===== src/rtl/half_adder_pkg.sv =====
// Shared constants for the registered half adder: default and maximum lane count.
package half_adder_pkg;

  localparam int HA_WIDTH_DEF = 1;
  localparam int HA_WIDTH_MAX = 64;

  function automatic bit ha_width_legal(input int w);
    return (w >= 1) && (w <= HA_WIDTH_MAX);
  endfunction

endpackage


===== src/rtl/half_adder_cell.sv =====
// One half-adder lane: purely combinational sum (XOR) and carry (AND).
module half_adder_cell (
  input  logic a,
  input  logic b,
  output logic s,
  output logic c
);

  assign s = a ^ b;
  assign c = a & b;

endmodule


===== src/rtl/half_adder.sv =====
// Registered, valid/ready half adder: WIDTH independent lanes, one-cycle latency,
// a single output register that sustains full throughput.
module half_adder
  import half_adder_pkg::*;
#(
  parameter int WIDTH = HA_WIDTH_DEF
) (
  input  logic             clk,
  input  logic             rst_n,
  input  logic             in_valid,
  output logic             in_ready,
  input  logic [WIDTH-1:0] a,
  input  logic [WIDTH-1:0] b,
  output logic             out_valid,
  input  logic             out_ready,
  output logic [WIDTH-1:0] sum,
  output logic [WIDTH-1:0] carry
);

  if (!ha_width_legal(WIDTH)) begin : g_width_check
    $error("half_adder: WIDTH=%0d outside 1..%0d", WIDTH, HA_WIDTH_MAX);
  end

  logic [WIDTH-1:0] sum_p0;
  logic [WIDTH-1:0] carry_p0;
  logic [WIDTH-1:0] sum_p1;
  logic [WIDTH-1:0] carry_p1;
  logic             vld_p1;
  logic             in_xfer;

  // Stage p0: combinational lane results from the operands
  for (genvar i = 0; i < WIDTH; i++) begin : g_lane
    half_adder_cell u_cell (
      .a (a[i]),
      .b (b[i]),
      .s (sum_p0[i]),
      .c (carry_p0[i])
    );
  end

  // The register may be refilled in the same cycle it is drained.
  assign in_ready = !vld_p1 || out_ready;
  assign in_xfer  = in_valid && in_ready;

  // Stage p1: output register; operands are only sampled on an input transfer
  always_ff @(posedge clk or negedge rst_n) begin
    if (!rst_n) begin
      vld_p1   <= 1'b0;
      sum_p1   <= '0;
      carry_p1 <= '0;
    end else if (in_xfer) begin
      vld_p1   <= 1'b1;
      sum_p1   <= sum_p0;
      carry_p1 <= carry_p0;
    end else if (out_ready) begin
      vld_p1   <= 1'b0;
    end
  end

  assign out_valid = vld_p1;
  assign sum       = sum_p1;
  assign carry     = carry_p1;

endmodule


===== config.mk =====
export PLATFORM = asap7
export DESIGN_NAME = half_adder
export DESIGN_NICKNAME = d
export VERILOG_FILES = /design/src/rtl/half_adder_pkg.sv /design/src/rtl/half_adder_cell.sv /design/src/rtl/half_adder.sv
export SDC_FILE = /design/constraint.sdc
export NUM_CORES = 1
export LEC_CHECK = 0
export ABC_AREA = 0
export BUFFER_PORTS_ARGS = -buffer_cell BUFx2_ASAP7_75t_R
export CORE_AREA = 2 2 6.1 6.3
export CORNER = BC
export DETAILED_ROUTE_END_ITERATION = 7
export DIE_AREA = 0 0 8.1 8.3
export SLEW_MARGIN = 10
export SYNTH_ARGS = -nofsm -noshare
export SYNTH_HDL_FRONTEND = slang
export SYNTH_SLANG_ARGS = --single-unit

===== constraint.sdc =====
# times in ps, capacitances in fF
create_clock -name clk -period 120 [get_ports clk]
set_input_delay 12 -clock clk [delete_from_list [all_inputs] [get_ports clk]]
set_output_delay 12 -clock clk [all_outputs]
set_load 1 [all_outputs]

==> metrics.cfg <==
[sta]
hold_violations = 0
period_share_pct = 97.17
fmax_mhz = 8576
finalSetupTns_ps = 0
grt_setup_unrepaired = false
worst_slew_pin_slew_ps = 30.93
fin_crit_ps = 116.6
finalMaxSlewViolations = 0
setup_violations = 0
max_slew_margin_pct = 90.34
hold_slack_ps = 2.245
fin_skew_ps = 0.7096

[drt]
ant_nets = 0
dr.pass1.iters = 2
wl_per_cell_um = 0.8462
drtIter0Drc = 6
totalWireLength_um = 55
vias = 182
drc = 0
via_per_inst = 2.800

[floorplanning]
initial_core_util_pct = 13.96
fp.dieH_um = 8.300
die_x_um = 8.100
die_area_um2 = 67.23
core_um2 = 16.18
pin_count = 10
rows = 15

[global_routing]
grt_overflow = 0
grt_pass1_vias = 191
grt_pass1_wl_um = 82
track_usage_pct = 1.169
grt_max_degree = 5

[hold_path]
worstHoldPathType = input pin to flip-flop
holdPathStages = 3

[pwr]
p_int_uw = 101.5
seq_power_share_pct = 30.7
p_per_area_nw_per_um2 = 30290
clock_power_share_pct = 45.5
ir_drop_mv = 4.197
total_leakage_power_uw = 0.002053
p_switching_uw = 36.34
combPwrFrac_pct = 23.8
switching_share_pct = 26.37

[layout]
final_util_pct = 28.11
multiInputGateArea_um2 = 0.9623
layout.area.seq_um2 = 1.137
syn_to_final_growth_pct = 101.3
fillers = 88
diodes = 0
drive_above_1_share_pct = 57.14
num-nets-final = 42

[clocking]
cts_max_path_buffers = 2
clkSinkCount = 3
clk_pin_slew_ps = 7
clock_latency_ps = 25
root_buffer = BUFx2
cts_made_buffers = 3
cts_tree = built
h-tree-depth = 1

[logic_synthesis]
synth_cells = 16
synthDistinctLibCells = 9
ys_warn_count = 1
yosys.area.top_type_share_pct = 50.32
synth_top_area_cell = DFFASRHQNx1
avgSynthCellArea_um2 = 0.1413
synth-seq-area-share_pct = 50.32
synth-seq-cells = 3
ys_top_cells_by_area = DFFASRHQNx1 50%, AOI21x1 10%, INVx1 7.7%, NAND2x1 7.7%, XOR2x2 7.1%
syn_area_um2 = 2.260

[placement]
place.gp.congestion = 0.4685
io_buffers = 9
hpwl_um = 48.70

[setup_path]
cp_common_cell = BUFx3
crit_chain = BUFx3 > INVx1 > BUFx3
critical_path.max_stage_delay_ps = 43
crit_fanout = 2
critPathRequiredTime_ps = 108
criticalPathCategory = flip-flop to output port
worstRegToRegCells = 4
cp-end-kind = output port
worstSetupStartpointType = flip-flop
slowest_stage = DFFASRHQNx1
critPathArrivalTime_ps = 105

[status]
status = completed

[flow_run]
drv_cap = 0

## critical path: cells and delay by family (launching register included)
family | cells | cell delay (ps)
flops | 1 | 43
buf+inv | 3 | 36
## logic make-up (layout without fill, tap and decap cells)
group                     after synthesis  count (layout)  synth area share (%)
other                                   1               3                 1.935
DFF                                     3               3                 50.32
AOI/OAI and AO/OA                       4               4                 20.00
xor gates and xnor gates                1               1                 7.097
buffers and inverters                   4              21                 7.742
and+or+nand+nor                         3               3                 12.90
## through the flow
step | setup slack (ps) | instance area [um2] | cells | power (uW)
CTS | 0.7181 | 4.403 | 64 | 137.6
detailed placement | 13.54 | 3.878 | 57 | 71.50
global placement | 14.69 | 3.878 | 57 | 71.39
global route | 0.1265 | 4.549 | 65 | 144.0
finish | 3.392 | 4.549 | 65 | 137.8
floorplan | 18.16 | 2.347 | 18 | 58.11
## Yosys cell counts
| library cell | number |
|---|---|
| AOI21x1 | 2 |
| DFFASRHQNx1 | 3 |
| INVx1 | 4 |
| NAND2x1 | 2 |
| OA21x2 | 1 |
| OAI21x1 | 1 |
| OR2x4 | 1 |
| TIEHIx1 | 1 |
| XOR2x2 | 1 |
## cell usage in the layout (no fill, tap or decap)
master and count:
AOI21x1 2, OA21x2 1, TIEHIx1 3, INVx1 4, BUFx2 15, XOR2x2 1
OAI21x1 1, OR2x6 1, BUFx3 2, DFFASRHQNx1 3, NAND2x1 2
## state kept, by name, indices dropped and copies added (netlist names)
register / flops
out_valid: 1
carry: 1
sum: 1
## timing repair
action | CTS | global route
hold buffers | 2 | 1
cloned | 0 | 0
gates resized for setup | 0 | 2
endpoints found under the setup margin | 1 | 1
hold endpoints to repair | 3 | 1
pin swaps | 0 | 1
setup buffers | 1 | 0
## final cells by class
class	instances	share of cell area [%]
multi-input combinational	8	21.15
clock buffer	4	6.410
tap	30	19.23
sequential	3	25.00
inverter	4	3.846
tie	3	2.885
timing repair buffer	13	21.47
## metal layers
layer | vias up | track usage (%) | routed length (um)
M7 | - | 0 | 0
M6 | 0 | 0 | 0
M5 | 0 | 2.302 | 9
M4 | 7 | 0.5399 | 8
M3 | 15 | 1.393 | 17
M2 | 79 | 1.862 | 20
M1 | 81 | - | -
## power groups by stage
stage          combinational [uW]  clock [uW]  sequential (uW)
3_5_place_dp                 28.4           0             43.1
2_1_floorplan                15.5           0             42.7
3_3_place_gp                 28.3           0             43.1
5_1_grt                      34.8        66.6             42.7
6_report                     32.8        62.7             42.3
4_1_cts                      31.6        63.7             42.2
## path summary, 6_finish.rpt
path | start | end | slack, ps
max | out_valid$_DFFE_PN0P_ | out_valid | 3
min | a | carry$_DFFE_PN0P_ | 2
max reg2reg | out_valid$_DFFE_PN0P_ | carry$_DFFE_PN0P_ | 5
min reg2reg | carry$_DFFE_PN0P_ | carry$_DFFE_PN0P_ | 39
max in group asynchronous | rst_n | carry$_DFFE_PN0P_ | 106
min in group asynchronous | rst_n | sum$_DFFE_PN0P_ | 3
Note: power is estimated with default switching activity, not from simulation.
